--- src/rtl/voice_player_fir.sv ---
// Oscillator back end: phase-accumulated wavetable index, volume scale, [1,3,3,1]/8 FIR smoothing.
// One sample per 256 mclk, registered on the tick edge; no backpressure, valid is a one-cycle pulse.
module voice_player_fir #(
  parameter int CLIP_LEN        = 32,
  parameter int FREQ_RES_BITS   = 16,
  parameter int FRAC_BITS       = 8,
  parameter int VOLUME_BITS     = 4,
  localparam int IDX_W          = $clog2(CLIP_LEN),
  localparam int PHASE_W        = IDX_W + FRAC_BITS
) (
  input  logic                     mclk,
  input  logic                     rst,
  input  logic [FREQ_RES_BITS-1:0] p_frequency,
  input  logic [VOLUME_BITS-1:0]   volume,
  input  logic signed [15:0]       sample_in,
  output logic [IDX_W-1:0]         player_sample_index,
  output logic signed [15:0]       p_sample_buffer,
  output logic                     valid
);

  logic [7:0]                           div_cnt;
  logic                                 tick;
  logic [PHASE_W-1:0]                   phase;
  logic [PHASE_W-1:0]                   inc;
  logic [FREQ_RES_BITS+PHASE_W-1:0]     freq_ext;
  logic signed [VOLUME_BITS+16:0]       prod;
  logic signed [15:0]                   vol;
  logic signed [15:0]                   t0, t1, t2;
  logic [18:0]                          v_x, t0_x, t1_x, t2_x, acc;
  logic signed [15:0]                   y;
  logic                                 unused_bits;

  assign tick = (div_cnt == 8'hFF);

  // Zero-extend then keep the low PHASE_W bits: covers both narrower and wider increments.
  assign freq_ext = {{PHASE_W{1'b0}}, p_frequency};
  assign inc      = freq_ext[PHASE_W-1:0];

  assign player_sample_index = phase[PHASE_W-1 -: IDX_W];

  // Taking bits above VOLUME_BITS of the signed product is the floor-rounded arithmetic shift.
  assign prod = sample_in * $signed({1'b0, volume});
  assign vol  = prod[VOLUME_BITS +: 16];

  assign v_x  = {{3{vol[15]}}, vol};
  assign t0_x = {{3{t0[15]}}, t0};
  assign t1_x = {{3{t1[15]}}, t1};
  assign t2_x = {{3{t2[15]}}, t2};
  assign acc  = v_x + (t0_x << 1) + t0_x + (t1_x << 1) + t1_x + t2_x;
  assign y    = acc[18:3];

  assign unused_bits = ^{prod[VOLUME_BITS-1:0], prod[VOLUME_BITS+16], acc[2:0],
                         freq_ext[FREQ_RES_BITS+PHASE_W-1:PHASE_W]};

  always_ff @(posedge mclk or negedge rst) begin
    if (!rst) begin
      div_cnt         <= 8'd0;
      phase           <= '0;
      t0              <= '0;
      t1              <= '0;
      t2              <= '0;
      p_sample_buffer <= '0;
      valid           <= 1'b0;
    end else begin
      div_cnt <= div_cnt + 8'd1;
      valid   <= tick;
      if (tick) begin
        phase           <= phase + inc;
        p_sample_buffer <= y;
        t2              <= t1;
        t1              <= t0;
        t0              <= vol;
      end
    end
  end

endmodule

--- config.mk ---
export PLATFORM = asap7
export DESIGN_NAME = voice_player_fir
export DESIGN_NICKNAME = d
export VERILOG_FILES = /design/src/rtl/voice_player_fir.sv
export SDC_FILE = /design/constraint.sdc
export NUM_CORES = 1
export LEC_CHECK = 0
export BUFFER_PORTS_ARGS = -buffer_cell BUFx4_ASAP7_75t_R
export CORE_UTILIZATION = 67
export CORNER = TC
export CTS_CLUSTER_SIZE = 25
export DETAILED_ROUTE_END_ITERATION = 10
export PLACE_DENSITY_LB_ADDON = 0.08
export SETUP_SLACK_MARGIN = 2.0
export SLEW_MARGIN = 20
export SYNTH_ARGS = -nofsm -noshare
export SYNTH_HDL_FRONTEND = slang
export SYNTH_SLANG_ARGS = --single-unit
--- constraint.sdc ---
# times in ps, capacitances in fF
create_clock -name mclk -period 3400 [get_ports mclk]
set_input_delay 510 -clock mclk [delete_from_list [all_inputs] [get_ports mclk]]
set_output_delay 510 -clock mclk [all_outputs]
set_load 1 [all_outputs]
=== After elaboration in Yosys (flattened, before gate mapping) ===
Index checks and enable logic that the tools add are counted.
Widths: inputs -> output; s select.

* RAM bits: 0
* Memories kept: 0
* Memory bits (read-only): 0
* Flip-flop bits (word level): 86
* Bits in latches: 0
* Logic and storage cells: 16

* Multiply operators: 1
* $lt $le $gt $ge: 0
* Divide/modulo/power cells: 0
* Add/sub/neg operators: 7
* Bitwise logic cells: 0
* Equality and inequality tests: 1
* Multiplexer cells: 0
* Shifts and indexed selects: 0
* Reductions and logical operators: 0

{| class="wikitable"
|+ Operators with widths
! operator !! number
|-
| $add 19x19->19 || 3
|-
| $mul 16x5->20 || 1
|-
| $add 18x16->19 || 1
|-
| $add 16x17->18 || 1
|-
| $add 13x13->13 || 1
|-
| $add 8x1->8 const B || 1
|-
| $eq 8x8->1 const B || 1
|}

=== Longest topological paths before layout ===
Gate-level depths: netlist of the first run.

* Depth after elaboration: 6
* Mapped depth: 30
* Depth with buffers taken out: 29

=== Least setup slack after synthesis of the first run ===
OpenSTA, ideal clock, no wires.

* Path type: input port to flip-flop
* From: input volume[3]
* To: register p_sample_buffer[13]
* Required time: 3381.2 ps
* Setup time: 18.8 ps
* Path slack: 1878.2 ps
* Arrival: 1503.0 ps
* Stages on the path: 26
* Path through: BUFx2 > BUFx2 > AND2x2 > XNOR2x2 > FAx1 > INVx1 > FAx1 > FAx1 > INVx1 > MAJx2 > OA21x2 > OR2x2 > OA21x2 > XOR2x2 > FAx1 > FAx1 > FAx1 > OA211x2 > AO21x1 > OA31x2 > OA211x2 > OA222x2 > OA222x2 > OR2x2 > XNOR2x2 > OA21x2

* Longest elaborated chain between the ends: 6

{| class="wikitable"
|+ RTL lines
! element !! line !! text
|-
| from (decl) || 14 || <nowiki>input logic [VOLUME_BITS-1:0] volume,</nowiki>
|-
| $mul 16x5->20 || 42 || <nowiki>assign prod = sample_in * $signed({1'b0, volume});</nowiki>
|-
| net prod[11] || 26 || <nowiki>logic signed [VOLUME_BITS+16:0] prod;</nowiki>
|-
| $add 16x17->18 || 49 || <nowiki>assign acc = v_x + (t0_x << 1) + t0_x + (t1_x << 1) + t1_x + t2_x;</nowiki>
|-
| $add 18x16->19 || 49 ||
|-
| $add 19x19->19 (3 in series) || 49 ||
|-
| to (signal assigned) || 69 || <nowiki>p_sample_buffer <= y;</nowiki>
|-
| to (decl) || 17 || <nowiki>output logic signed [15:0] p_sample_buffer,</nowiki>
|}

The timed path passes the listed nets, and every way through them passes these cells.
A chain may end at the register's enable or synchronous reset.

=== Worst setup path after layout of the first run ===
Same ends and word-level chain as after synthesis.

==> results.py, run 1 <==
metrics = {
    "pwr": {
        "internal_power_uw": 56.64,
        "clkPwrFrac": 0.193,
        "power_per_cell_area_mw_per_mm2": 776.3,
        "total_leakage_power_uw": 0.1000,
        "final_power_uw": 99.73,
        "power_switching_uw": 42.98,
        "switching_share": 0.4310,
        "irDropWorstVdd_mv": 0.2426,
        "comb_pwr_share": 0.630,
        "seq_power_share": 0.177,
    },
    "final_layout": {
        "area_growth_pct": 9.739,
        "mostFrequentLayoutCells": "122 x INVx1_ASAP7_75t_R, 99 x FAx1_ASAP7_75t_R, 95 x AND2x2_ASAP7_75t_R",
        "mostFrequentLayoutCell": "INVx1_ASAP7_75t_R",
        "ff_latch_area_sq_um": 32.60,
        "ratio_of_cells_with_drive_above_1_in_the_final_layout": 0.3885,
        "diodes": 0,
        "layout.filler_cells": 881,
        "multiInputGateArea_sq_um": 76.12,
        "final_nets": 1110,
    },
    "grt": {
        "grt.total_usage": 0.09933,
        "grt_pass1_wl_um": 3123,
        "overflow": 0,
        "first_global_vias": 7145,
        "grt_start_max_net_pins": 87,
    },
    "worst_hold_path": {
        "worstHoldPathCells": 1,
        "hp-class": "flip-flop to flip-flop",
        "hold_start": "p_sample_buffer[4]$_DFFE_PN0P_",
        "hold_end": "p_sample_buffer[4]$_DFFE_PN0P_",
    },
    "route": {
        "m3WireLength_um": 945,
        "remaining_drc_errors": 0,
        "detailroute.via_count": 7158,
        "totalWireLength_um": 1735,
        "m2Wirelength_um": 600,
        "m4WireLength_um": 158,
        "detail_route.first_pass.iterations": 4,
        "wire_per_inst_um": 1.615,
        "detail_route.iter0.violations": 209,
        "number_of_nets_still_failing_antenna_checks_after_routing": 0,
        "routed_via_density": 6.665,
    },
    "worst_setup_path": {
        "critical_path.most_common_cell": "FAx1_ASAP7_75t_R",
        "setup.worst_path.start_class": "input port",
        "worst_path_max_delay_cell": "FAx1_ASAP7_75t_R",
        "worst_ep_required_time_ps": 3447,
        "setup.worst_path.end_class": "flip-flop",
        "crit_path_max_incr_delay_ps": 141,
        "timing_worst_setup_path_type": "input port to flip-flop",
        "regToRegSetupSlack_ps": 2675,
        "worst_r2r_startpoint": "t1[3]$_DFFE_PN0P_",
        "reg2regPathDepth": 15,
        "critPathArrivalTime_ps": 1615,
        "r2r-end": "p_sample_buffer[13]$_DFFE_PN0P_",
        "path_max_fanout": 24,
    },
    "cts": {
        "ctsHtreeMaxLevel": 3,
        "clock_pin_slew_on_the_worst_setup_and_hold_paths_ps": 26,
        "worstSkewPairLatency_ps": 67,
        "postCtsHoldBufs": 0,
        "number_of_sinks_handled_by_clock_tree_synthesis": 86,
        "ctsRootBufferMaster": "BUFx4_ASAP7_75t_R",
        "ctsResizeCount": 0,
        "post-cts-setup-buffer-count": 0,
        "numCtsBuffers": 9,
        "cts-root-to-sink-buffers": 2,
        "tritoncts": "built",
    },
    "sta": {
        "post-route-min-period_ps": 1567,
        "final-hold-violation-count": 0,
        "fin_crit_sh": 0.4609,
        "rsz0062_at_grt": "false",
        "clock.fmax_ghz": 0.6381,
        "final-setup-viol-count": 0,
        "timing.max_slew.rel_slack": 0.1041,
        "timing_worst_slew_pin_value_ps": 286.7,
        "final.setup_skew_ps": 6.020,
        "finalSetupTns_ps": 0,
        "timing_max_transition_violations_final": 0,
    },
    "die": {
        "floorplan.io_pins": 60,
        "rows": 48,
        "core_area_sq_um": 170.8,
        "die_w_um": 15.22,
        "die_area_sq_um": 231.6,
        "initial_core_util": 0.6855,
        "die_h_um": 15.22,
    },
    "yosys": {
        "synthDistinctLibCells": 38,
        "yosys_warnings": 1,
        "synth_seq_cells": 86,
        "yosysSeqAreaShare": 0.2785,
        "post_synth.cell_area_avg_sq_um": 0.1369,
        "synth_ff_type": "DFFASRHQNx1_ASAP7_75t_R",
        "synth_cells": 855,
        "post-synth-top-area-cell": "DFFASRHQNx1_ASAP7_75t_R",
        "syn-cell-area_sq_um": 117.1,
        "asyncSetResetFlopFracSynth": 1.000,
        "netlist.area_leader.share": 0.2785,
        "netlist_top_cells_area": "DFFASRHQNx1_ASAP7_75t_R 28%, FAx1_ASAP7_75t_R 17%, XNOR2x2_ASAP7_75t_R 8.2%",
    },
    "place": {
        "gpl.final_weighted_congestion": 0.5330,
        "detailedPlacementHpwl_um": 1392,
        "portBuffers": 56,
    },
    "flow_run": {
        "cap_viol_max_count": 0,
    },
    "run_status": {
        "outcome": "completed",
    },
}
[logic make-up (layout without fill, tap and decap cells)]
logic type / count (synthesis) / in the layout / share of synthesized area
AND/OR/NAND/NOR: 240 / 240 / 0.1825
AO/OA/AOI/OAI: 162 / 162 / 0.1538
buffers and inverters: 160 / 198 / 0.07087
adder cells (fa/ha/maj): 120 / 120 / 0.1962
XOR/XNOR: 86 / 86 / 0.1178
flip-flops: 86 / 86 / 0.2785
other: 1 / 86 / 0.0003736
[worst max path at each step]
stage	start	cells past startpoint	end	slack, ps
3_5_place_dp	volume[3]	29	p_sample_buffer[13]$_DFFE_PN0P_	1762
3_3_place_gp	volume[3]	29	p_sample_buffer[13]$_DFFE_PN0P_	1769
2_1_floorplan	volume[3]	26	p_sample_buffer[13]$_DFFE_PN0P_	1878
6_report	volume[3]	29	p_sample_buffer[13]$_DFFE_PN0P_	1833
4_1_cts	volume[3]	29	p_sample_buffer[13]$_DFFE_PN0P_	1832
5_1_grt	volume[3]	29	p_sample_buffer[13]$_DFFE_PN0P_	1798
[power by group through the flow]
stage          Clock, uW  Combinational (uW)  Sequential (uW)
3_5_place_dp           0                63.1             18.3
5_1_grt             20.5                66.0             17.7
3_3_place_gp           0                62.2             18.3
2_1_floorplan          0                57.2             18.3
6_report            19.2                62.8             17.7
4_1_cts             19.5                63.2             17.7
[synth_stat cells, types with 22 or more instances]
master / number
BUFx2_ASAP7_75t_R: 33
DFFASRHQNx1_ASAP7_75t_R: 86
OA21x2_ASAP7_75t_R: 57
AND3x1_ASAP7_75t_R: 22
AND2x2_ASAP7_75t_R: 95
XOR2x2_ASAP7_75t_R: 26
XNOR2x2_ASAP7_75t_R: 60
AO21x1_ASAP7_75t_R: 38
FAx1_ASAP7_75t_R: 99
INVx1_ASAP7_75t_R: 123
NAND2x1_ASAP7_75t_R: 63
OR2x2_ASAP7_75t_R: 24
[flip-flops by register name (all words and copies together), names as in the netlist]
register / flops
t2: 16
div_cnt: 8
t1: 16
valid: 1
p_sample_buffer: 16
t0: 16
phase: 13
[critical path, delay by kind of cell]
kind                     cells  cell delay [ps]
AND/OR/NAND/NOR              8              224
adder cells (fa/ha/maj)      8              483
AO/OA/AOI/OAI                6              209
XOR/XNOR                     3               98
buffers and inverters        4               82
[per-stage QoR]
| stage | instance area [sq um] | std cells | setup WS (ps) | hold WS, ps | utilization |
|---|---|---|---|---|---|
| 5_1_grt | 128.5 | 1074 | 1798 | 60.49 | 0.7523 |
| 6_report | 128.5 | 1074 | 1833 | 57.92 | 0.7523 |
| 2_1_floorplan | 120.8 | 940 | 1878 | 55.10 | - |
| 4_1_cts | 128.5 | 1074 | 1832 | 57.92 | 0.7523 |
| 3_5_place_dp | 126.6 | 1058 | 1762 | 57.72 | 0.7416 |
| 3_3_place_gp | 126.6 | 1058 | 1769 | 56.59 | 0.7416 |
[metal layers]
layer,GRT usage,vias up,share of wire
M3,0.2122,341,0.54
M7,0,-,0
M4,0.02525,31,0.091
M5,0.02109,0,0.017
M1,-,2650,-
M6,0,0,0
M2,0.2261,4136,0.35
[final cells by class]
cell class,count,share of cell area
Inverter,124,0.04256
Multi-Input combinational cell,608,0.5926
Tie cell,86,0.02928
Clock buffer,12,0.01169
Sequential cell,86,0.2538
Tap cell,96,0.02179
Timing Repair Buffer,58,0.04585
Clock inverter,4,0.002497
(Power assumes the default switching activity.)
==> run 2: changes to the inputs <==
--- a/config.mk
+++ b/config.mk
@@ -6,7 +6,7 @@
 export NUM_CORES = 1
 export LEC_CHECK = 0
 export BUFFER_PORTS_ARGS = -buffer_cell BUFx4_ASAP7_75t_R
-export CORE_UTILIZATION = 67
+export CORE_UTILIZATION = 62
 export CORNER = TC
 export CTS_CLUSTER_SIZE = 25
 export DETAILED_ROUTE_END_ITERATION = 10
==> constraint.sdc (replaced) <==
# times in ps, capacitances in fF
create_clock -name mclk -period 1510 [get_ports mclk]
set_input_delay 226.5 -clock mclk [delete_from_list [all_inputs] [get_ports mclk]]
set_output_delay 226.5 -clock mclk [all_outputs]
set_load 1 [all_outputs]
==> results.py, run 2 (synthesis gave the netlist of run 1 again) <==
metrics = {
    "run_status": {
        "outcome": "completed",
    },
    "grt": {
        "first_global_vias": 7164,
        "overflow": 0,
        "grt_pass1_wl_um": 3132,
        "grt_start_max_net_pins": 87,
        "grt.total_usage": 0.09198,
    },
    "cts": {
        "number_of_sinks_handled_by_clock_tree_synthesis": 86,
        "ctsRootBufferMaster": "BUFx4_ASAP7_75t_R",
        "cts-root-to-sink-buffers": 2,
        "worstSkewPairLatency_ps": 66,
        "post-cts-setup-buffer-count": 0,
        "postCtsHoldBufs": 0,
        "numCtsBuffers": 9,
        "ctsResizeCount": 0,
        "tritoncts": "built",
        "clock_pin_slew_on_the_worst_setup_and_hold_paths_ps": 27,
        "ctsHtreeMaxLevel": 3,
    },
    "sta": {
        "finalSetupTns_ps": 0,
        "final-hold-violation-count": 0,
        "final.setup_skew_ps": 4.998,
        "timing_max_transition_violations_final": 0,
        "fin_crit_sh": 0.8493,
        "timing.max_slew.rel_slack": 0.2653,
        "timing_worst_slew_pin_value_ps": 235.1,
        "clock.fmax_ghz": 0.7798,
        "post-route-min-period_ps": 1282,
        "rsz0062_at_grt": "false",
        "final-setup-viol-count": 0,
    },
    "worst_setup_path": {
        "timing_worst_setup_path_type": "input port to flip-flop",
        "r2r-end": "p_sample_buffer[13]$_DFFE_PN0P_",
        "critPathArrivalTime_ps": 1330,
        "worst_path_max_delay_cell": "FAx1_ASAP7_75t_R",
        "regToRegSetupSlack_ps": 787,
        "crit_path_max_incr_delay_ps": 141,
        "setup.worst_path.start_class": "input port",
        "worst_ep_required_time_ps": 1557,
        "worst_r2r_startpoint": "t1[3]$_DFFE_PN0P_",
        "critical_path.most_common_cell": "FAx1_ASAP7_75t_R",
        "reg2regPathDepth": 15,
        "setup.worst_path.end_class": "flip-flop",
        "path_max_fanout": 24,
    },
    "route": {
        "routed_via_density": 6.647,
        "remaining_drc_errors": 0,
        "detail_route.iter0.violations": 180,
        "totalWireLength_um": 1747,
        "wire_per_inst_um": 1.621,
        "number_of_nets_still_failing_antenna_checks_after_routing": 0,
        "detailroute.via_count": 7165,
        "detail_route.first_pass.iterations": 4,
    },
    "die": {
        "die_w_um": 15.74,
        "die_area_sq_um": 247.7,
        "core_area_sq_um": 184.4,
        "floorplan.io_pins": 60,
        "die_h_um": 15.74,
        "rows": 50,
        "initial_core_util": 0.6347,
    },
    "pwr": {
        "irDropWorstVdd_mv": 0.5332,
        "power_per_cell_area_mw_per_mm2": 1709,
        "clkPwrFrac": 0.174,
        "power_switching_uw": 98.17,
        "switching_share": 0.4479,
        "total_leakage_power_uw": 0.09952,
        "seq_power_share": 0.181,
        "internal_power_uw": 120.9,
        "comb_pwr_share": 0.645,
    },
    "place": {
        "gpl.final_weighted_congestion": 0.5537,
        "portBuffers": 56,
        "dpl-instance-area_sq_um": 126.8,
        "detailedPlacementHpwl_um": 1402,
    },
    "worst_hold_path": {
        "worstHoldPathCells": 1,
        "hold_start": "p_sample_buffer[4]$_DFFE_PN0P_",
        "hp-class": "flip-flop to flip-flop",
        "hold_end": "p_sample_buffer[4]$_DFFE_PN0P_",
    },
    "final_layout": {
        "mostFrequentLayoutCells": "122 x INVx1_ASAP7_75t_R, 99 x FAx1_ASAP7_75t_R, 95 x AND2x2_ASAP7_75t_R",
        "diodes": 0,
        "mostFrequentLayoutCell": "INVx1_ASAP7_75t_R",
        "area_growth_pct": 9.578,
        "design_area_sq_um": 128.3,
        "ratio_of_cells_with_drive_above_1_in_the_final_layout": 0.3885,
        "final_nets": 1110,
    },
    "flow_run": {
        "cap_viol_max_count": 0,
    },
}
run 2: cell types whose count changed in the layout (fill, tap and decap cells not counted), sizes merged:
cell | before | now
INV | 128 | 131
BUF | 70 | 67
run 2: how the worst max path moves through the flow:
| stage | end | slack, ps | from | cells after the start |
|---|---|---|---|---|
| 6_report | p_sample_buffer[13]$_DFFE_PN0P_ | 228 | volume[3] | 29 |
| 5_1_grt | p_sample_buffer[13]$_DFFE_PN0P_ | 188 | volume[3] | 29 |
| 4_1_cts | p_sample_buffer[13]$_DFFE_PN0P_ | 227 | volume[3] | 29 |
| 3_5_place_dp | p_sample_buffer[13]$_DFFE_PN0P_ | 153 | volume[3] | 29 |
| 3_3_place_gp | p_sample_buffer[13]$_DFFE_PN0P_ | 167 | volume[3] | 29 |
| 2_1_floorplan | p_sample_buffer[13]$_DFFE_PN0P_ | 272 | volume[3] | 26 |
run 2: routing by layer:
layer  up-vias  global-route usage  wire [um]  part of all wire
M7           -                   0          0                 0
M6           0                   0          0                 0
M5           0             0.02041         33             0.019
M4          30             0.01804        129             0.074
M3         329              0.1971        943              0.54
M2        4155              0.2122        640              0.37
M1        2651                   -          -                 -
run 2: power groups by stage:
stage | Combinational (uW) | Sequential, uW | Clock, uW
floorplan | 129 | 41.1 | 0
finish | 141 | 39.8 | 38.1
CTS | 142 | 39.8 | 38.8
detailed placement | 142 | 41.1 | 0
global placement | 140 | 41.1 | 0
global route | 148 | 39.8 | 40.8
run 2: area by class of cell:
type | count | area (sq um)
clock buffer | 9 | 0.9185
clock inverter | 7 | 0.5978
fill | 931 | 56.16
inverter | 124 | 5.468
multi-input combinational | 608 | 76.12
sequential | 86 | 32.60
tap | 100 | 2.916
tie | 86 | 3.762
timing repair buffer | 58 | 5.890
run 2: worst max-delay path, delay by kind of cell:
| kind | cells | cell delay, ps |
|---|---|---|
| adder cells (fa/ha/maj) | 8 | 479 |
| AND/OR/NAND/NOR | 8 | 224 |
| AO/OA/AOI/OAI | 6 | 210 |
| XOR/XNOR | 3 | 98 |
| buffers and inverters | 4 | 83 |
run 2: through the flow:
step,power [uW],std cells,utilization,setup slack (ps),hold WS [ps]
after CTS,220.6,1078,0.6955,226.5,57.23
after global routing,228.9,1078,0.6955,188.3,59.06
after global placement,181.3,1062,0.6873,166.7,56.53
after detailed placement,183.1,1062,0.6873,153.2,57.91
final,219.2,1078,0.6955,227.6,57.59
after floorplan,169.8,940,-,271.7,55.10
==> run 3: changes to the inputs <==
==> constraint.sdc (replaced) <==
# times in ps, capacitances in fF
create_clock -name mclk -period 1210 [get_ports mclk]
set_input_delay 181.5 -clock mclk [delete_from_list [all_inputs] [get_ports mclk]]
set_output_delay 181.5 -clock mclk [all_outputs]
set_load 1 [all_outputs]
==> results.py, run 3 (synthesis gave the netlist of run 1 again) <==
metrics = {
    "pwr": {
        "power_switching_uw": 125.6,
        "seq_power_share": 0.168,
        "clkPwrFrac": 0.170,
        "total_leakage_power_uw": 0.1040,
        "irDropWorstVdd_mv": 0.8562,
        "comb_pwr_share": 0.662,
        "power_per_cell_area_mw_per_mm2": 2245,
        "switching_share": 0.4252,
        "internal_power_uw": 169.7,
    },
    "die": {
        "core_area_sq_um": 184.4,
        "die_h_um": 15.74,
        "floorplan.io_pins": 60,
        "initial_core_util": 0.6347,
        "die_w_um": 15.74,
        "rows": 50,
        "die_area_sq_um": 247.7,
    },
    "final_layout": {
        "mostFrequentLayoutCells": "122 x INVx1_ASAP7_75t_R, 99 x FAx1_ASAP7_75t_R, 95 x AND2x2_ASAP7_75t_R",
        "layout.filler_cells": 960,
        "ratio_of_cells_with_drive_above_1_in_the_final_layout": 0.4103,
        "area_growth_pct": 12.39,
        "diodes": 0,
        "final_nets": 1146,
        "mostFrequentLayoutCell": "INVx1_ASAP7_75t_R",
    },
    "worst_setup_path": {
        "critPathArrivalTime_ps": 1211,
        "path_max_fanout": 10,
        "setup.worst_path.end_class": "flip-flop",
        "timing_worst_setup_path_type": "input port to flip-flop",
        "critical_path.most_common_cell": "FAx1_ASAP7_75t_R",
        "worst_path_max_delay_cell": "FAx1_ASAP7_75t_R",
        "crit_path_max_incr_delay_ps": 110,
        "setup.worst_path.start_class": "input port",
        "worst_ep_required_time_ps": 1257,
    },
    "grt": {
        "first_global_vias": 7160,
        "overflow": 0,
        "grt.total_usage": 0.09264,
        "grt_pass1_wl_um": 3158,
        "grt_start_max_net_pins": 87,
    },
    "route": {
        "totalWireLength_um": 1740,
        "detailroute.via_count": 7235,
        "routed_via_density": 6.495,
        "detail_route.first_pass.iterations": 4,
        "number_of_nets_still_failing_antenna_checks_after_routing": 0,
        "remaining_drc_errors": 0,
        "wire_per_inst_um": 1.562,
        "detail_route.iter0.violations": 203,
    },
    "sta": {
        "timing_worst_slew_pin_value_ps": 226.2,
        "final.setup_skew_ps": 5.830,
        "clock.fmax_ghz": 0.8591,
        "final-setup-viol-count": 0,
        "setup_ws_ps": 46.02,
        "fin_crit_sh": 0.9620,
        "timing_max_transition_violations_final": 0,
        "final-hold-violation-count": 0,
        "rsz0062_at_grt": "false",
        "timing.max_slew.rel_slack": 0.2932,
        "hold_slack_final_ps": 56.33,
        "post-route-min-period_ps": 1164,
    },
    "cts": {
        "postCtsHoldBufs": 0,
        "post-cts-setup-buffer-count": 0,
        "number_of_sinks_handled_by_clock_tree_synthesis": 86,
        "numCtsBuffers": 9,
        "clock_pin_slew_on_the_worst_setup_and_hold_paths_ps": 27,
        "ctsHtreeMaxLevel": 3,
        "worstSkewPairLatency_ps": 66,
        "ctsResizeCount": 0,
        "ctsRootBufferMaster": "BUFx4_ASAP7_75t_R",
        "tritoncts": "built",
        "cts-root-to-sink-buffers": 2,
    },
    "place": {
        "gpl.final_weighted_congestion": 0.5524,
        "place_worst_setup_slack_ps": -33.40,
        "portBuffers": 56,
        "detailedPlacementHpwl_um": 1439,
    },
    "run_status": {
        "outcome": "completed",
    },
    "worst_hold_path": {
        "hp-class": "flip-flop to flip-flop",
    },
    "flow_run": {
        "cap_viol_max_count": 0,
    },
}
[run 3: changes by cell type in the layout (fill, tap and decap cells not counted), sizes merged]
cell	change
INV	-1
BUF	+37
[run 3: final timing paths]
check	cells past startpoint	from	end	slack, ps
max	29	volume[3]	p_sample_buffer[13]$_DFFE_PN0P_	46
max in group asynchronous	1	rst	t1[11]$_DFFE_PN0P_	1004
min in group asynchronous	1	rst	phase[9]$_DFFE_PN0P_	141
min	1	p_sample_buffer[4]$_DFFE_PN0P_	p_sample_buffer[4]$_DFFE_PN0P_	56
max reg2reg	15	t0[2]$_DFFE_PN0P_	p_sample_buffer[13]$_DFFE_PN0P_	494
min reg2reg	1	p_sample_buffer[4]$_DFFE_PN0P_	p_sample_buffer[4]$_DFFE_PN0P_	56
[run 3: metal layers]
metal	wire (um)	global-route usage	vias to the layer above
M1	-	-	2723
M2	627	0.2148	4180
M3	948	0.1996	305
M4	138	0.01868	27
M5	26	0.01742	0
M6	0	0	0
M7	0	0	-
[run 3: final cells by class]
class	instances	area, sq um	area share
Clock buffer	10	1.123	0.008533
Clock inverter	6	0.5395	0.004100
Inverter	124	5.468	0.04156
Multi-Input combinational cell	608	76.12	0.5786
Sequential cell	86	32.60	0.2478
Tap cell	100	2.916	0.02216
Tie cell	86	3.762	0.02859
Timing Repair Buffer	94	9.040	0.06871
[run 3: power groups by stage]
stage	combinational [uW]	sequential, uW	clock [uW]
2_1_floorplan	161	51.3	0
4_1_cts	197	49.6	51.4
5_1_grt	205	49.6	53.9
3_3_place_gp	194	51.3	0
3_5_place_dp	197	51.3	0
6_report	196	49.6	50.2
[run 3: metrics by stage]
step,std cells,utilization,total power (uW),setup TNS (ps),area [sq um]
3_5_place_dp,1098,0.7043,248.0,-57.94,129.9
3_3_place_gp,1098,0.7043,245.2,-29.10,129.9
2_1_floorplan,940,-,211.9,0,120.8
5_1_grt,1114,0.7134,308.6,0,131.6
6_report,1114,0.7134,295.4,0,131.6
4_1_cts,1114,0.7134,297.7,0,131.6
[run 3: worst max-delay path: cells and delay by family]
kind	cells	cell delay [ps]
xor gates and xnor gates	3	96
buffers and inverters	4	69
adders and majority gates	6	396
and+or+nand+nor	7	178
AOI/OAI and AO/OA	9	284
